===== config.mk =====
export PLATFORM = ihp-sg13g2
export DESIGN_NAME = demux_frame_decoder
export DESIGN_NICKNAME = d
export VERILOG_FILES = /design/src/rtl/demux_frame_decoder.sv
export SDC_FILE = /design/constraint.sdc
export NUM_CORES = 1
export LEC_CHECK = 0
export BUFFER_PORTS_ARGS = -buffer_cell sg13g2_buf_4
export CORE_AREA = 18 18 81 84
export CTS_BUF_LIST = sg13g2_buf_4 sg13g2_buf_8
export DETAILED_ROUTE_END_ITERATION = 8
export DIE_AREA = 0 0 99 102
export PLACE_DENSITY = 0.72
export SYNTH_ARGS = -nofsm -noshare
export SYNTH_HDL_FRONTEND = slang
export SYNTH_SLANG_ARGS = --single-unit

===== constraint.sdc =====
create_clock -name clk -period 1.83 [get_ports clk]
set_input_delay 0.366 -clock clk [delete_from_list [all_inputs] [get_ports clk]]
set_output_delay 0.366 -clock clk [all_outputs]
set_load 0.02 [all_outputs]

===== src/rtl/demux_frame_decoder.sv =====
// Serial command-frame decoder feeding a 1:16 demux: start, a3..a0, d[, p] -> sel/din pulse.
// Define DEMUX_FRAME_PARITY_EN to add the trailing even-parity bit and its error path.
module demux_frame_decoder #(
   parameter int unsigned HOLD_CYCLES = 4,
   parameter int unsigned TIMEOUT     = 16
) (
   input  logic       clk,
   input  logic       rst,
   input  logic       rx_bit,
   input  logic       rx_valid,
   output logic [3:0] sel,
   output logic       din,
   output logic       frame_valid,
   output logic       frame_err,
   output logic       busy
);

   localparam int unsigned HW = (HOLD_CYCLES > 1) ? $clog2(HOLD_CYCLES) : 1;
   localparam int unsigned GW = (TIMEOUT > 1) ? $clog2(TIMEOUT) : 1;
   localparam logic [HW-1:0] HOLD_LOAD = HW'(HOLD_CYCLES - 1);
   localparam logic [GW-1:0] GAP_LIMIT = GW'((TIMEOUT > 0) ? TIMEOUT - 1 : 0);

   typedef enum logic [2:0] {
      IDLE,
      ADDR,
      DATA,
`ifdef DEMUX_FRAME_PARITY_EN
      PARITY,
`endif
      HOLD
   } state_e;

   state_e          state_q, state_d;
   logic [1:0]      bit_cnt_q, bit_cnt_d;
   logic [3:0]      addr_sr_q, addr_sr_d;
   logic            data_q, data_d;
   logic [GW-1:0]   gap_cnt_q, gap_cnt_d;
   logic [HW-1:0]   hold_cnt_q, hold_cnt_d;
   logic [3:0]      sel_q, sel_d;
   logic            din_q, din_d;
   logic            frame_valid_q, frame_valid_d;
   logic            frame_err_q, frame_err_d;
   logic            commit, abort, commit_data, timed_out;

   always_ff @(posedge clk) begin
      if (rst) begin
         state_q       <= IDLE;
         bit_cnt_q     <= '0;
         addr_sr_q     <= '0;
         data_q        <= 1'b0;
         gap_cnt_q     <= '0;
         hold_cnt_q    <= '0;
         sel_q         <= '0;
         din_q         <= 1'b0;
         frame_valid_q <= 1'b0;
         frame_err_q   <= 1'b0;
      end else begin
         state_q       <= state_d;
         bit_cnt_q     <= bit_cnt_d;
         addr_sr_q     <= addr_sr_d;
         data_q        <= data_d;
         gap_cnt_q     <= gap_cnt_d;
         hold_cnt_q    <= hold_cnt_d;
         sel_q         <= sel_d;
         din_q         <= din_d;
         frame_valid_q <= frame_valid_d;
         frame_err_q   <= frame_err_d;
      end
   end

   always_comb begin
      state_d     = state_q;
      bit_cnt_d   = bit_cnt_q;
      addr_sr_d   = addr_sr_q;
      data_d      = data_q;
      gap_cnt_d   = gap_cnt_q;
      commit      = 1'b0;
      abort       = 1'b0;
      commit_data = data_q;
      timed_out   = (TIMEOUT > 0) && !rx_valid && (gap_cnt_q == GAP_LIMIT);
      case (state_q)
         IDLE: begin
            if (rx_valid && rx_bit) begin
               state_d   = ADDR;
               bit_cnt_d = '0;
               gap_cnt_d = '0;
            end
         end
         HOLD: begin
            if (hold_cnt_q == '0) state_d = IDLE;
         end
         default: begin
            // ADDR / DATA / PARITY share the inter-bit gap watchdog
            if (rx_valid) begin
               gap_cnt_d = '0;
               case (state_q)
                  ADDR: begin
                     addr_sr_d = {addr_sr_q[2:0], rx_bit};
                     bit_cnt_d = bit_cnt_q + 2'd1;
                     if (bit_cnt_q == 2'd3) state_d = DATA;
                  end
                  DATA: begin
                     data_d = rx_bit;
`ifdef DEMUX_FRAME_PARITY_EN
                     state_d = PARITY;
`else
                     commit      = 1'b1;
                     commit_data = rx_bit;
                     state_d     = HOLD;
`endif
                  end
`ifdef DEMUX_FRAME_PARITY_EN
                  PARITY: begin
                     if (rx_bit == ^{addr_sr_q, data_q}) begin
                        commit  = 1'b1;
                        state_d = HOLD;
                     end else begin
                        abort   = 1'b1;
                        state_d = IDLE;
                     end
                  end
`endif
                  default: state_d = IDLE;
               endcase
            end else if (timed_out) begin
               abort   = 1'b1;
               state_d = IDLE;
            end else begin
               gap_cnt_d = gap_cnt_q + 1'b1;
            end
         end
      endcase
   end

   always_comb begin
      sel_d         = sel_q;
      din_d         = din_q;
      hold_cnt_d    = hold_cnt_q;
      frame_valid_d = 1'b0;
      frame_err_d   = abort;
      if (commit) begin
         sel_d         = addr_sr_q;
         din_d         = commit_data;
         frame_valid_d = 1'b1;
         hold_cnt_d    = HOLD_LOAD;
      end else if (state_q == HOLD) begin
         if (hold_cnt_q == '0) din_d = 1'b0;
         else                  hold_cnt_d = hold_cnt_q - 1'b1;
      end
   end

   assign sel         = sel_q;
   assign din         = din_q;
   assign frame_valid = frame_valid_q;
   assign frame_err   = frame_err_q;
   assign busy        = (state_q != IDLE);

endmodule

===== ihp-sg13g2_excerpts/config.mk =====
# Excerpt of ihp-sg13g2/config.mk
# A value set with ?= is a default, which the design's own settings replace.
export DONT_USE_CELLS += \
sg13g2_lgcp_1 \
sg13g2_sighold \
sg13g2_slgcp_1 \
sg13g2_dfrbp_2
export CORE_MARGIN ?= 17.5
export PLACE_DENSITY ?= 0.65
export MIN_ROUTING_LAYER    ?= Metal2
export MAX_ROUTING_LAYER    ?= Metal5

===== ihp-sg13g2_excerpts/tech.lef =====
# Excerpt of ihp-sg13g2/lef/sg13g2_tech.lef
LAYER Metal1
  TYPE ROUTING ;
  DIRECTION HORIZONTAL ;
  PITCH 0.42 ;
  WIDTH 0.16 ;
END Metal1
LAYER Metal2
  TYPE ROUTING ;
  DIRECTION VERTICAL ;
  PITCH 0.48 ;
  WIDTH 0.20 ;
END Metal2
LAYER Metal3
  TYPE ROUTING ;
  DIRECTION HORIZONTAL ;
  PITCH 0.42 ;
  WIDTH 0.20 ;
END Metal3
LAYER Metal4
  TYPE ROUTING ;
  DIRECTION VERTICAL ;
  PITCH 0.48 ;
  WIDTH 0.20 ;
END Metal4
LAYER Metal5
  TYPE ROUTING ;
  DIRECTION HORIZONTAL ;
  PITCH 0.42 ;
  WIDTH 0.20 ;
END Metal5
# Excerpt of ihp-sg13g2/lef/sg13g2_stdcell.lef
SITE CoreSite
  CLASS CORE ;
  SIZE 0.48 BY 3.78 ;
END CoreSite

===== ihp-sg13g2_excerpts/setRC.tcl =====
# Excerpt of ihp-sg13g2/setRC.tcl
# Resistance in kohm and capacitance in pF, per um of wire. Final timing uses extracted values instead.
set_layer_rc -layer Metal2 -resistance 2.53519E-03 -capacitance 1.69121E-04
set_layer_rc -layer Metal3 -resistance 1.54329E-03 -capacitance 1.82832E-04
set_layer_rc -layer Metal4 -resistance 6.31424E-04 -capacitance 1.66454E-04
set_layer_rc -layer Metal5 -resistance 6.84051E-04 -capacitance 8.57431E-05
set_wire_rc -signal -resistance 2.07259E-03 -capacitance 1.73072E-04
set_wire_rc -clock -resistance 2.48603E-03 -capacitance 1.44812E-04

===== ihp-sg13g2_excerpts/cells.lib =====
/* An excerpt, not the whole library; the values are those that the flow read. Cells: for some kinds
   of gate, the type with the most instances after synthesis (run 1). It also covers part of the
   worst setup path after synthesis (run 1). Some of that path's arcs have their delay table, with
   only the index points near the path's slews and loads. Where several tables fit an arc's edges,
   the slowest sets its delay; tables that set no delay on this path are left out. The other tables
   are samples, cut to their first index points. Everything else is left out. */
/* ihp-sg13g2/lib/sg13g2_stdcell_typ_1p20V_25C.lib */
library (sg13g2_stdcell_typ_1p20V_25C) {
  delay_model : table_lookup;
  capacitive_load_unit (1,pf);
  leakage_power_unit : "1pW";
  time_unit : "1ns";
  voltage_unit : "1V";
  input_threshold_pct_fall : 50;
  input_threshold_pct_rise : 50;
  nom_temperature : 25;
  nom_voltage : 1.2;
  output_threshold_pct_fall : 50;
  output_threshold_pct_rise : 50;
  slew_lower_threshold_pct_fall : 20;
  slew_lower_threshold_pct_rise : 20;
  slew_upper_threshold_pct_fall : 80;
  slew_upper_threshold_pct_rise : 80;
  operating_conditions (sg13g2_stdcell_typ_1p20V_25C) {
    process : 1;
    temperature : 25;
    voltage : 1.2;
  }
  power_lut_template (POWER_7x7ds1) {
    variable_1 : input_transition_time;
    variable_2 : total_output_net_capacitance;
  }
  lu_table_template (TIMING_DELAY_7x7ds1) {
    variable_1 : input_net_transition;
    variable_2 : total_output_net_capacitance;
  }
  power_lut_template (passive_POWER_7x1ds1) {
    variable_1 : input_transition_time;
  }
  cell (sg13g2_a21o_1) {
    area : 12.7008;
    pin (X) {
      direction : "output";
      function : "((A1*A2)+B1)";
      timing () {
        related_pin : "B1";
        timing_sense : positive_unate;
        timing_type : combinational;
        when : "(A1 * !A2)";
        cell_fall (TIMING_DELAY_7x7ds1) {
          index_1 ("0.0186, 0.0966, 0.174");
          index_2 ("0.001, 0.0234, 0.039");
          values ( \
            "0.0901402, 0.154753, 0.190701", \
            "0.12255, 0.187535, 0.223801", \
            "0.146158, 0.212662, 0.249121" \
          );
        }
      }
    }
    pin (A1) {
      direction : "input";
      capacitance : 0.00271758;
    }
    pin (A2) {
      direction : "input";
      capacitance : 0.00280734;
    }
    pin (B1) {
      direction : "input";
      capacitance : 0.00263163;
    }
  }
  cell (sg13g2_a21oi_1) {
    area : 9.072;
    cell_leakage_power : 114.477;
    pin (Y) {
      direction : "output";
      function : "!((A1*A2)+B1)";
    }
    pin (A1) {
      direction : "input";
      capacitance : 0.00301392;
    }
    pin (A2) {
      direction : "input";
      capacitance : 0.00304949;
    }
    pin (B1) {
      direction : "input";
      capacitance : 0.00287829;
    }
  }
  cell (sg13g2_a221oi_1) {
    area : 14.5152;
    pin (Y) {
      direction : "output";
      function : "!((A1*A2)+(B1*B2)+C1)";
      timing () {
        related_pin : "A1";
        timing_sense : negative_unate;
        timing_type : combinational;
        when : "(A2 * !B1 * !B2 * !C1)";
        cell_fall (TIMING_DELAY_7x7ds1) {
          index_1 ("0.0186, 0.0966");
          index_2 ("0.001, 0.0234");
          values ( \
            "0.0513112, 0.151401", \
            "0.0874307, 0.193523" \
          );
        }
      }
      timing () {
        related_pin : "B2";
        timing_sense : negative_unate;
        timing_type : combinational;
        when : "(A1 * !A2 * B1 * !C1)";
        cell_rise (TIMING_DELAY_7x7ds1) {
          index_1 ("0.0186, 0.0966");
          index_2 ("0.001, 0.0234");
          values ( \
            "0.107336, 0.3069", \
            "0.136267, 0.33759" \
          );
        }
      }
    }
    pin (A1) {
      direction : "input";
      capacitance : 0.00296655;
    }
    pin (A2) {
      direction : "input";
      capacitance : 0.00300247;
    }
    pin (B1) {
      direction : "input";
      capacitance : 0.00292453;
    }
    pin (B2) {
      direction : "input";
      capacitance : 0.00302059;
    }
    pin (C1) {
      direction : "input";
      capacitance : 0.0028559;
    }
  }
  cell (sg13g2_buf_4) {
    area : 14.5152;
    pin (X) {
      direction : "output";
      function : "A";
      timing () {
        related_pin : "A";
        timing_sense : positive_unate;
        timing_type : combinational;
        cell_fall (TIMING_DELAY_7x7ds1) {
          index_1 ("0.0186, 0.0966");
          index_2 ("0.001, 0.0936");
          values ( \
            "0.0624446, 0.126646", \
            "0.0998451, 0.165055" \
          );
        }
      }
    }
    pin (A) {
      direction : "input";
      capacitance : 0.00370215;
    }
  }
  cell (sg13g2_dfrbpq_1) {
    area : 48.9888;
    cell_leakage_power : 510.516;
    pin (Q) {
      direction : "output";
      function : "IQ";
    }
    pin (CLK) {
      direction : "input";
      capacitance : 0.00276968;
      internal_power () {
        rise_power (passive_POWER_7x1ds1) {
          index_1 ("0.0186, 0.0966");
          values ( \
            "0.0110468, 0.0106605" \
          );
        }
      }
    }
    pin (D) {
      direction : "input";
      capacitance : 0.00141962;
    }
    pin (RESET_B) {
      direction : "input";
      capacitance : 0.00508666;
    }
    ff (IQ,IQN) {
      clear : "RESET_B'";
      clocked_on : "CLK";
      next_state : "D";
    }
  }
  cell (sg13g2_inv_1) {
    area : 5.4432;
    pin (Y) {
      direction : "output";
      function : "!(A)";
      timing () {
        related_pin : "A";
        timing_sense : negative_unate;
        timing_type : combinational;
        cell_rise (TIMING_DELAY_7x7ds1) {
          index_1 ("0.0186, 0.0966");
          index_2 ("0.001, 0.0234, 0.039");
          values ( \
            "0.0205647, 0.0848969, 0.128137", \
            "0.0398334, 0.127379, 0.172342" \
          );
        }
      }
    }
    pin (A) {
      direction : "input";
      capacitance : 0.00286745;
    }
  }
  cell (sg13g2_nand2_1) {
    area : 7.2576;
    cell_leakage_power : 81.2456;
    pin (Y) {
      direction : "output";
      function : "!(A*B)";
      internal_power () {
        related_pin : "B";
        rise_power (POWER_7x7ds1) {
          index_1 ("0.0186, 0.0966");
          index_2 ("0.001, 0.0234, 0.039");
          values ( \
            "0.00191815, 0.00206323, 0.00203896", \
            "0.00176814, 0.00192937, 0.00193448" \
          );
        }
      }
    }
    pin (A) {
      direction : "input";
      capacitance : 0.00288593;
    }
    pin (B) {
      direction : "input";
      capacitance : 0.00297812;
    }
  }
  cell (sg13g2_nor2_1) {
    area : 7.2576;
    cell_leakage_power : 82.9235;
    pin (Y) {
      direction : "output";
      function : "!(A+B)";
    }
    pin (A) {
      direction : "input";
      capacitance : 0.00304068;
    }
    pin (B) {
      direction : "input";
      capacitance : 0.00291906;
    }
  }
  cell (sg13g2_o21ai_1) {
    area : 9.072;
    cell_leakage_power : 126.64;
    pin (Y) {
      direction : "output";
      function : "!((A1+A2)*B1)";
    }
    pin (A1) {
      direction : "input";
      capacitance : 0.00337155;
    }
    pin (A2) {
      direction : "input";
      capacitance : 0.0033406;
    }
    pin (B1) {
      direction : "input";
      capacitance : 0.00320963;
    }
  }
}

* After elaboration in Yosys (flattened, before gate mapping) *
Cells that the tools add are included.

word-level totals
  register bits = 23
  bits of input ports = 4
  output and inout port bits = 8

cells by class
  add/subtract/negate cells = 3
  equality and inequality tests = 10
  mux-type cells = 29
  bitwise operators = 2
  reduce and logical (&&, ||, !) cells = 19

operators by type and width
  operator                                                                number
  3-bit 2-to-1 mux                                                        5
  2-bit 2-to-1 mux                                                        6
  4-bit 2-to-1 mux                                                        3
  3-bit case mux with 2 select lines                                      2
  1-bit 2-to-1 mux                                                        11
  4-bit case mux with 2 select lines                                      1
  4-bit AND reduction                                                     2
  2-bit nonzero test                                                      4
  3-bit by 2-bit equality test with 1-bit output (second input constant)  2
  2-bit != test (second input constant)                                   3
  3-bit AND reduction                                                     2
  5-bit != test (second input constant)                                   1
  4-bit by 1-bit adder with 4-bit output (second input constant)          1
  4-bit equality test (second input constant)                             1
  2-bit case mux with 2 select lines                                      1
  2-bit AND reduction                                                     2
  4-bit nonzero test                                                      1
  4-bit OR reduction                                                      1
  3-bit by 1-bit equality test with 1-bit output (second input constant)  1
  3-bit zero test                                                         1
  3-bit by 2-bit != test with 1-bit output (second input constant)        1
  3-bit nonzero test                                                      1
  2-bit by 1-bit adder with 2-bit output (second input constant)          1
  2-bit equality test (second input constant)                             1
  6 further kinds                                                         8

* Depth between registers and ports, before layout *
Gate-level depths: netlist (run 1).

  depth in word-level cells = 6
  depth in mapped cells = 5
  depth with buffers taken out = 5

* Worst setup path before layout (run 1) *
OpenSTA, ideal clock, no wires.

  path kind = input port to flip-flop
  start = in rx_valid
  end = reg state_q[0]
  setup time = 0.138 ns
  arrival = 0.824 ns
  data required time = 1.692 ns
  slack = 0.868 ns
  stages on the path = 5
  path buffers = 1
  path through = buf_4 > inv_1 > a221oi_1 > a21o_1 > a221oi_1

between the ends
  cells in the longest elaborated chain, start to end = 4
  elaborated cells between the ends (all ways) = 9

RTL lines
  item                           line  text
  start, declared                10    input logic rx_valid,
  1-bit zero test                80    timed_out = (TIMEOUT > 0) && !rx_valid && (gap_cnt_q == GAP_LIMIT);
  1-bit logical AND              80
  4-bit nonzero test (no line)   -
  4-bit AND reduction (no line)  -
  end signal, assigned           58    state_q <= state_d;
  end, declared                  33    state_e state_q, state_d;

Several ways; a longest one is shown, not always the timed one.
A chain may end at the register's enable or synchronous reset.

* Worst setup path after layout (run 1) *
  start = reg state_q[1]
  end = out busy

between the ends
  cells in the longest elaborated chain, start to end = 1

RTL lines
  item                line  text
  3-bit nonzero test  156   assign busy = (state_q != IDLE);
  end, declared       15    output logic busy

No other way between the ends.

* The excerpt's cells in the synthesized netlist (run 1) *
instances and area
  cell              number  area (um^2)
  dfrbpq_1          21      1,028.8
  nand2_1           20      145.2
  a21oi_1           12      108.9
  nor2_1            12      87.1
  o21ai_1           8       72.6
  a21o_1            5       63.5
  buf_4             3       43.5
  inv_1             3       16.3
  a221oi_1          2       29.0
  other types (16)  35      373.7
  all cells         121     1,968.5

* Slew, load and delay along the worst setup path after synthesis (run 1) *
OpenSTA, ideal clock, no wires.

launch
  path kind = input port to flip-flop
  arrival at the input port = 0.3660 ns

arcs
  cell      arc      edge in and out  slew at the input (ns)  fanout  load capacitance (pF)  arc delay (ns)
  buf_4     A -> X   fall -> fall     0.0000                  10      0.0285                 0.0725
  inv_1     A -> Y   fall -> rise     0.0358                  5       0.0156                 0.0700
  a221oi_1  A1 -> Y  rise -> fall     0.0726                  1       0.0026                 0.0836
  a21o_1    B1 -> X  fall -> fall     0.0712                  1       0.0030                 0.1176
  a221oi_1  B2 -> Y  fall -> rise     0.0281                  1       0.0014                 0.1145

at the end point
  arrival = 0.8243 ns
  data required time = 1.6921 ns
  slack = 0.8678 ns

==> impl_metrics.toml, run 1 <==
[power]
powerDensity_nw_per_um2 = 378
ir_drop_v = 0.00209
power_uw = 882
leakage_nw = 112

[die]
taps = 0
die_area_um2 = 10100
core_um2 = 4010
die_x_um = 99
ios = 12
start_util_pct = 49.1
rows = 17
die_h_um = 102

[clocking]
cts_root_buffer = "buf_4"
cts_buffer_depth = 2
htreeDepth = 2
cts_sinks = 21
holdBufCountCts = 0
cts_tree = "done"
cts_post_setup_buffers_inserted = 0
path_clk_slew_ps = 50
insertion_delay_ps = 190
numCtsBuffers = 5
cts.repair.resized = 0

[layout]
drive_above_1_share_pct = 11.2
num_antenna_cells = 0
nNetsFinal = 164
finalNonFillerCells = 161
syn_to_final_growth_pct = 18.4

[logic_synthesis]
syn_inst = 121
syn_area_um2 = 1970
ys_seq_area_share_pct = 52.3
synth.top_cells.by_area = "dfrbpq_1 52%, nand2_1 7.4%, a21oi_1 5.5%"
yosysTopAreaCellShare_pct = 52.3
yosysUniqueCellTypes = 25
ys_ff_latch = 21
synth_area_leader_cell = "dfrbpq_1"
synth_warnings = 1
syn_avg_cell_area_um2 = 16.3

[detailed_routing]
top_layer_used = "Metal4"
drt_iter0_drc = 88
vias = 926
route.detailed.drc = 0
drt-metal2-wl_mm = 1.72
wl_metal3_mm = 1.32
routed_wl_mm = 3.19
antenna_left = 0
drt_pass1_iterations = 4
wire_per_inst_um = 19.8
via_per_inst = 5.75
routed-wl-metal4_um = 153

[sta]
final-hold-violation-count = 0
rsz0062_at_grt = "no"
fin_worst_skew_ps = 6.74
period_share_pct = 72.0
drv_slew = 0
slew_headroom_pct = 90.2
fanout_violations = 0
timing.fmax_ghz = 0.759
setup_violations = 0
period_minus_slack_ps = 1320
worstMarginPinSlew_ps = 246
tns_ps = 0

[job]
drv_cap = 0

[grt]
grt_pass1_vias = 938
grt_remaining_overflow = 0
antenna_found_initial = 0
grt_pass1_wl_mm = 5.44
grt_max_degree = 9
grt_use_total_pct = 5.00

[worst_setup_path]
critPathKind = "reg -> out"
arrival_ps = 950
startpoint = "state_q[1]"
start_kind = "flop"
required_ps = 1460
r2r_start = "state_q[0]"
critPathCaptureType = "primary output"
cp_max_fo = 8
regToRegSetupSlack_ps = 720

[placed_design]
placedCellCount = 153
hpwl_mm = 2.48
io_buffers = 11
gp_congestion = 0.454

[worst_hold_path]
hold_path.class = "reg -> reg"
min_from = "sel[2]"

[status]
outcome = "finished clean"
[critical path: stages, from the launching register on]
cell and delay (ps):
dfrbpq_1 220, buf_1 160, nor2_1 180, inv_1 100
buf_4 100
[logic make-up (layout without fill, tap and decap cells)]
kind of cell / count (synthesis) / in the layout / share of synthesized area (%)
AND/OR/NAND/NOR: 59 / 59 / 25.7
AO/OA/AOI/OAI: 31 / 31 / 16.3
flip-flops: 21 / 21 / 52.3
buffers and inverters: 8 / 28 / 4.61
other: 1 / 21 / 0.369
XOR/XNOR: 1 / 1 / 0.737
[state kept, by name, indices dropped and copies added (netlist names)]
name and cells:
addr_sr_q 4, gap_cnt_q 4, sel 4, bit_cnt_q 2, hold_cnt_q 2, state_q 2, din 1, frame_err 1
frame_valid 1
[through the flow]
stage               instance area [um^2]  util (%)  setup WS, ps  hold WS [ps]
global placement                    2240      55.9           722           292
finish                              2330      58.1           513           305
global route                        2330      58.1           427           327
CTS                                 2330      58.1           517           310
detailed placement                  2240      55.9           707           296
floorplan                           2110         -           868           269
[cell usage in the layout, fill, tap and decap left out]
master / Yosys / routed
a21o_1: 5 / 5
tiehi: 1 / 21
nor2b_1: 2 / 2
nand2b_1: 5 / 5
a21oi_2: 1 / 1
a22oi_1: 3 / 3
nor2_1: 12 / 12
buf_4: 3 / 16
nand2_1: 20 / 20
dfrbpq_1: 21 / 21
and4_1: 1 / 1
nor2b_2: 1 / 1
or2_1: 2 / 2
nand4_1: 2 / 2
buf_1: 1 / 6
nand3b_1: 3 / 3
or4_1: 1 / 1
a221oi_1: 2 / 2
inv_1: 3 / 6
a21oi_1: 12 / 12
and2_1: 3 / 3
nand3_1: 7 / 7
xor2_1: 1 / 1
o21ai_1: 8 / 8
[cell type report]
class	instances	area, um^2
Tie cell	21	152
Fill cell	234	1680
Sequential cell	21	1030
Inverter	3	16.3
Timing Repair Buffer	17	203
Clock inverter	3	16.3
Multi-Input combinational cell	91	842
Clock buffer	5	72.6
[power breakdown]
group	switching [mW]	total [mW]	internal [mW]
Combinational	0.0279	0.0416	0.0137
Sequential	0.00411	0.629	0.625
Clock	0.105	0.211	0.106
[synthesized netlist by cell type (all sizes together)]
cell type and instances:
a21o 5, a21oi 13, a221oi 2, a22oi 3
and2 3, and4 1, buf 5, dfrbpq 21
inv 3, nand2 20, nand2b 5, nand3 7
nand3b 3, nand4 2, nor2 12, nor2b 3
o21ai 8, or2 2, or4 1, tiehi 1
xor2 1
[metal layers]
metal	up-vias	GRT usage, %
Metal1	491	-
Metal2	407	13.2
Metal3	28	7.40
Metal4	0	0
Metal5	-	0
[final timing paths]
kind | to | cells past startpoint
max | busy | 4
min | sel[2] | 2
max reg2reg | state_q[1] | 5
min reg2reg | sel[2] | 2
Power figures use the tool's default switching activity.
==> inputs of run 2 (changes only) <==
ABC_AREA = 1   (was unset)
PLACE_DENSITY = 0.75   (was 0.72)
clock period = 1.1 ns   (was 1.83 ns; I/O delays follow)
==> run 2 against run 1 <==
Net effect: combinational power grew to 17 times the previous value; critical path type is now reg -> reg; setup slack got worse by 400 ps; clock-buffer cell count unchanged; synthesized area up 0.83%; largest power group unchanged; largest cell class unchanged; first-iteration DRC count fell by 44%; utilization grew 0.32 points; flip-flop and latch count unchanged.
==> impl_metrics.toml, run 2 <==
[sta]
final-hold-violation-count = 0
rsz0062_at_grt = "no"
fanout_violations = 0
period_share_pct = 90.0
worstMarginPinSlew_ps = 200
period_minus_slack_ps = 990
setup_slack_ps = 110
tns_ps = 0
setup_violations = 0
drv_slew = 0
fin_worst_skew_ps = 4.78
timing.fmax_ghz = 1.01
slew_headroom_pct = 92.0

[placed_design]
io_buffers = 11
gp_congestion = 0.451
pre_cts_slack_ps = 89.0
placed_area_um2 = 2260
hpwl_mm = 2.16

[die]
die_area_um2 = 10100
taps = 0
core_um2 = 4010
ios = 12
die_h_um = 102
rows = 17
start_util_pct = 49.5
die_x_um = 99

[logic_synthesis]
synthXorXnorAreaFrac_pct = 0
synth_compound_area_share_pct = 15.2
synthMuxAreaShare_pct = 0
syn_avg_cell_area_um2 = 16.0
syn_area_um2 = 1980
ys_seq_area_share_pct = 51.8
synth_comb_area_leader = "simple AND/OR/NAND/NOR gates"
synth_warnings = 1
synth_area_leader_cell = "dfrbpq_1"
ys_ff_latch = 21
syn_inst = 124
yosysUniqueCellTypes = 22
synthSimpleGateAreaFrac_pct = 23.9
synth.top_cells.by_count = "21 x dfrbpq_1, 15 x a21oi_1, 15 x o21ai_1, 12 x inv_1, 12 x nor2_1"
dominantRegCellSynth = "dfrbpq_1"
yosysMostFrequentCell = "dfrbpq_1"
yosysTopAreaCellShare_pct = 51.8
synth.top_cells.by_area = "dfrbpq_1 52%, a21oi_1 6.9%, o21ai_1 6.9%"

[grt]
grt_use_total_pct = 4.36
grt_max_degree = 9
grt_pass1_wl_mm = 4.77
grt_remaining_overflow = 0
grt_pass1_vias = 833
antenna_found_initial = 0

[detailed_routing]
drt_pass1_iterations = 4
antenna_left = 0
route.detailed.drc = 0
wire_per_inst_um = 16.7
via_per_inst = 5.12
vias = 834
routed_wl_mm = 2.73
drt_iter0_drc = 49

[layout]
final_cell_mix = "21 x dfrbpq_1, 21 x tiehi, 16 x buf_4"
finalInstanceArea_um2 = 2340
drive_above_1_share_pct = 25.2
nNetsFinal = 166
syn_to_final_growth_pct = 18.1
num_antenna_cells = 0

[worst_setup_path]
cp_max_fo = 8
start_kind = "flop"
r2r_start = "state_q[1]"
crit_end = "sel[0]"
arrival_ps = 1050
worstReg2RegEnd = "sel[0]"
critPathKind = "reg -> reg"
required_ps = 1160
cp_cell_sequence = "inv_8, nor3_2, buf_1, o21ai_1, a21oi_1"
crit_slowest_cell = "dfrbpq_1"
crit_path_max_incr_delay_ps = 270
critPathCaptureType = "flop"
regToRegSetupSlack_ps = 110
reg2reg_depth = 5
startpoint = "state_q[1]"

[clocking]
cts_sinks = 21
cts_post_setup_buffers_inserted = 0
cts_tree = "done"
numCtsBuffers = 5
cts.repair.resized = 0
holdBufCountCts = 0
insertion_delay_ps = 190
cts_root_buffer = "buf_4"
path_clk_slew_ps = 50
htreeDepth = 2
cts_buffer_depth = 2

[job]
drv_cap = 0

[power]
p_sw_uw = 660
powerDensity_nw_per_um2 = 1010
p_clk_share_pct = 14.7
pwr-share-seq_pct = 55.6
leakage_nw = 115
switching_share_pct = 27.7
ir_drop_v = 0.00817
pwr-share-comb_pct = 29.6
power_mw = 2.38
intPower_mw = 1.72

[status]
outcome = "finished clean"

[worst_hold_path]
hold_path.class = "in -> reg"
==> run 2: final cells by class <==
type	count	area [um^2]
repair buffers	15	191
multi-input cells	82	775
clock inverters	3	16.3
fillers	225	1670
inverters	16	109
flip-flops and latches	21	1030
tie cells	21	152
clock buffers	5	72.6
==> run 2: critical path: cells and delay by family, from the launching register on <==
kind,cells,cell delay [ps]
flops,1,270
simple gates,1,160
compound gates,2,180
buf+inv,2,250
==> run 2: kinds of logic after synthesis <==
family | Yosys count
AND/OR/NAND/NOR | 50
buffers and inverters | 20
AO/OA/AOI/OAI | 32
flip-flops | 21
other | 1
==> run 2: how the worst min path moves through the flow <==
stage | start | to | slack (ps) | cells past startpoint
floorplan | gap_cnt_q[2] | gap_cnt_q[2] | 260 | 2
global placement | gap_cnt_q[2] | gap_cnt_q[2] | 270 | 2
finish | rx_bit | din | 240 | 3
CTS | rx_bit | din | 240 | 3
detailed placement | gap_cnt_q[2] | gap_cnt_q[2] | 280 | 2
global route | rx_bit | addr_sr_q[0] | 250 | 3
==> run 2: power groups by stage <==
| stage | clock (mW) | combinational [mW] | sequential, mW |
|---|---|---|---|
| after detailed placement | 0 | 0.705 | 1.34 |
| after floorplan | 0 | 0.542 | 1.34 |
| after CTS | 0.364 | 0.708 | 1.33 |
| final | 0.351 | 0.705 | 1.32 |
| after global routing | 0.401 | 0.794 | 1.34 |
| after global placement | 0 | 0.699 | 1.34 |
==> run 2: routing by layer <==
metal	routed length, um	vias to the layer above	GRT usage (%)
Metal2	1550	344	11.3
Metal1	-	473	-
Metal5	0	-	0
Metal4	65	0	0
Metal3	1110	17	6.61
==> run 2: per-stage QoR <==
stage | instances | hold WS (ps) | utilization, %
global route | 163 | 249 | 58.5
floorplan | 144 | 261 | -
global placement | 155 | 273 | 56.2
detailed placement | 155 | 280 | 56.2
finish | 163 | 239 | 58.5
CTS | 163 | 236 | 58.5
==> inputs of run 3 (changes only) <==
BUFFER_PORTS_ARGS = -buffer_cell sg13g2_buf_1   (was -buffer_cell sg13g2_buf_4)
==> run 3 against run 2 <==
Net effect: utilization down 1.8 points; critical path depth down 1; sequential share of layout area rose by 1.4 points; die area stayed put; non-clock buffer count up 1; global-route usage grew 0.063 points; sequential power hardly changed; critical endpoint is now addr_sr_q[0]; final cell count increased by 0.61%; clock power barely moved; combinational power is 6.1% lower; fmax up 0.45%.
==> impl_metrics.toml, run 3 (synthesis gave the netlist of run 2 again) <==
[status]
outcome = "finished clean"

[grt]
grt_remaining_overflow = 0
grt_use_total_pct = 4.42
grt_pass1_wl_mm = 4.82
grt_pass1_vias = 873
grt_max_degree = 9
antenna_found_initial = 0

[detailed_routing]
vias = 822
via_per_inst = 5.01
routed-wl-metal4_um = 23
drt_pass1_iterations = 4
wire_per_inst_um = 16.9
routed_wl_mm = 2.77
drt-metal2-wl_mm = 1.63
drt_iter0_drc = 59
route.detailed.drc = 0
top_layer_used = "Metal4"
wl_metal3_mm = 1.12
antenna_left = 0

[layout]
num_antenna_cells = 0
nNetsFinal = 167
seq_area_um2 = 1030
nFillCells = 229
drive_above_1_share_pct = 18.3
multi_input_area_um2 = 775
utilization_pct = 56.7
final_cell_mix = "21 x dfrbpq_1, 21 x tiehi"
finalInstanceArea_um2 = 2270
syn_to_final_growth_pct = 14.4

[power]
ir_drop_v = 0.00891
leakage_nw = 117
powerDensity_nw_per_um2 = 1030

[die]
die_x_um = 99
start_util_pct = 49.5
taps = 0
ios = 12
core_um2 = 4010
die_h_um = 102
die_area_um2 = 10100
rows = 17

[sta]
setup_slack_ps = 114
setup_violations = 0
final-hold-violation-count = 0
rsz0062_at_grt = "no"
worstMarginPinSlew_ps = 233
fin_worst_skew_ps = 3.40
period_share_pct = 89.6
timing.fmax_ghz = 1.01
tns_ps = 0
drv_slew = 0
period_minus_slack_ps = 986
slew_headroom_pct = 90.7
fanout_violations = 0

[clocking]
numCtsBuffers = 5
cts_sinks = 21
cts_root_buffer = "buf_4"
htreeDepth = 2
cts_post_setup_buffers_inserted = 0
insertion_delay_ps = 190
cts_tree = "done"
cts.repair.resized = 0
path_clk_slew_ps = 40
holdBufCountCts = 0
cts_buffer_depth = 2

[worst_hold_path]
hold_depth = 4
hold_path.class = "in -> reg"

[worst_setup_path]
critPathCaptureType = "flop"
reg2reg_depth = 4
critPathKind = "reg -> reg"
arrival_ps = 1060
start_kind = "flop"
required_ps = 1170
cp_max_fo = 8

[placed_design]
io_buffers = 11
hpwl_mm = 2.18
gp_congestion = 0.451
pre_cts_slack_ps = 74.3
placed_area_um2 = 2180

[job]
drv_cap = 0
run 3: changes by cell type in the layout (fill, tap and decap cells not counted), sizes merged:
cell	delta
buf	+1
run 3: power breakdown:
part           internal, mW  total [mW]  switching [mW]
Combinational         0.260       0.662           0.401
Clock                 0.176       0.354           0.178
Sequential             1.24        1.32          0.0844
run 3: path summary, 6_finish.rpt:
path / startpoint / to / slack, ps
max: state_q[0] / addr_sr_q[0] / 110
min: rst / addr_sr_q[3] / 280
max reg2reg: state_q[0] / addr_sr_q[0] / 110
min reg2reg: gap_cnt_q[2] / gap_cnt_q[2] / 290
run 3: metal layers:
| layer | global-route usage (%) | vias up |
|---|---|---|
| Metal1 | - | 476 |
| Metal2 | 11.2 | 342 |
| Metal3 | 6.91 | 4 |
| Metal4 | 0 | 0 |
| Metal5 | 0 | - |
run 3: worst max-delay path: stages, from the launching register on:
cell and delay, ps:
dfrbpq_1 260, nand3_1 250, buf_1 190, o21ai_1 110, a21oi_1 50
run 3: cell type report:
class / instances / area share, %
repair buffers: 16 / 5.19
clock buffers: 5 / 3.19
multi-input cells: 82 / 34.1
clock inverters: 3 / 0.719
flip-flops and latches: 21 / 45.3
tie cells: 21 / 6.71
inverters: 16 / 4.79
run 3: stage by stage:
stage / hold slack [ps] / total power [mW] / cells
after floorplan: 261 / 1.88 / 144
after global placement: 274 / 1.99 / 156
after detailed placement: 282 / 2.00 / 156
after CTS: 272 / 2.36 / 164
after global routing: 280 / 2.49 / 164
final: 279 / 2.34 / 164
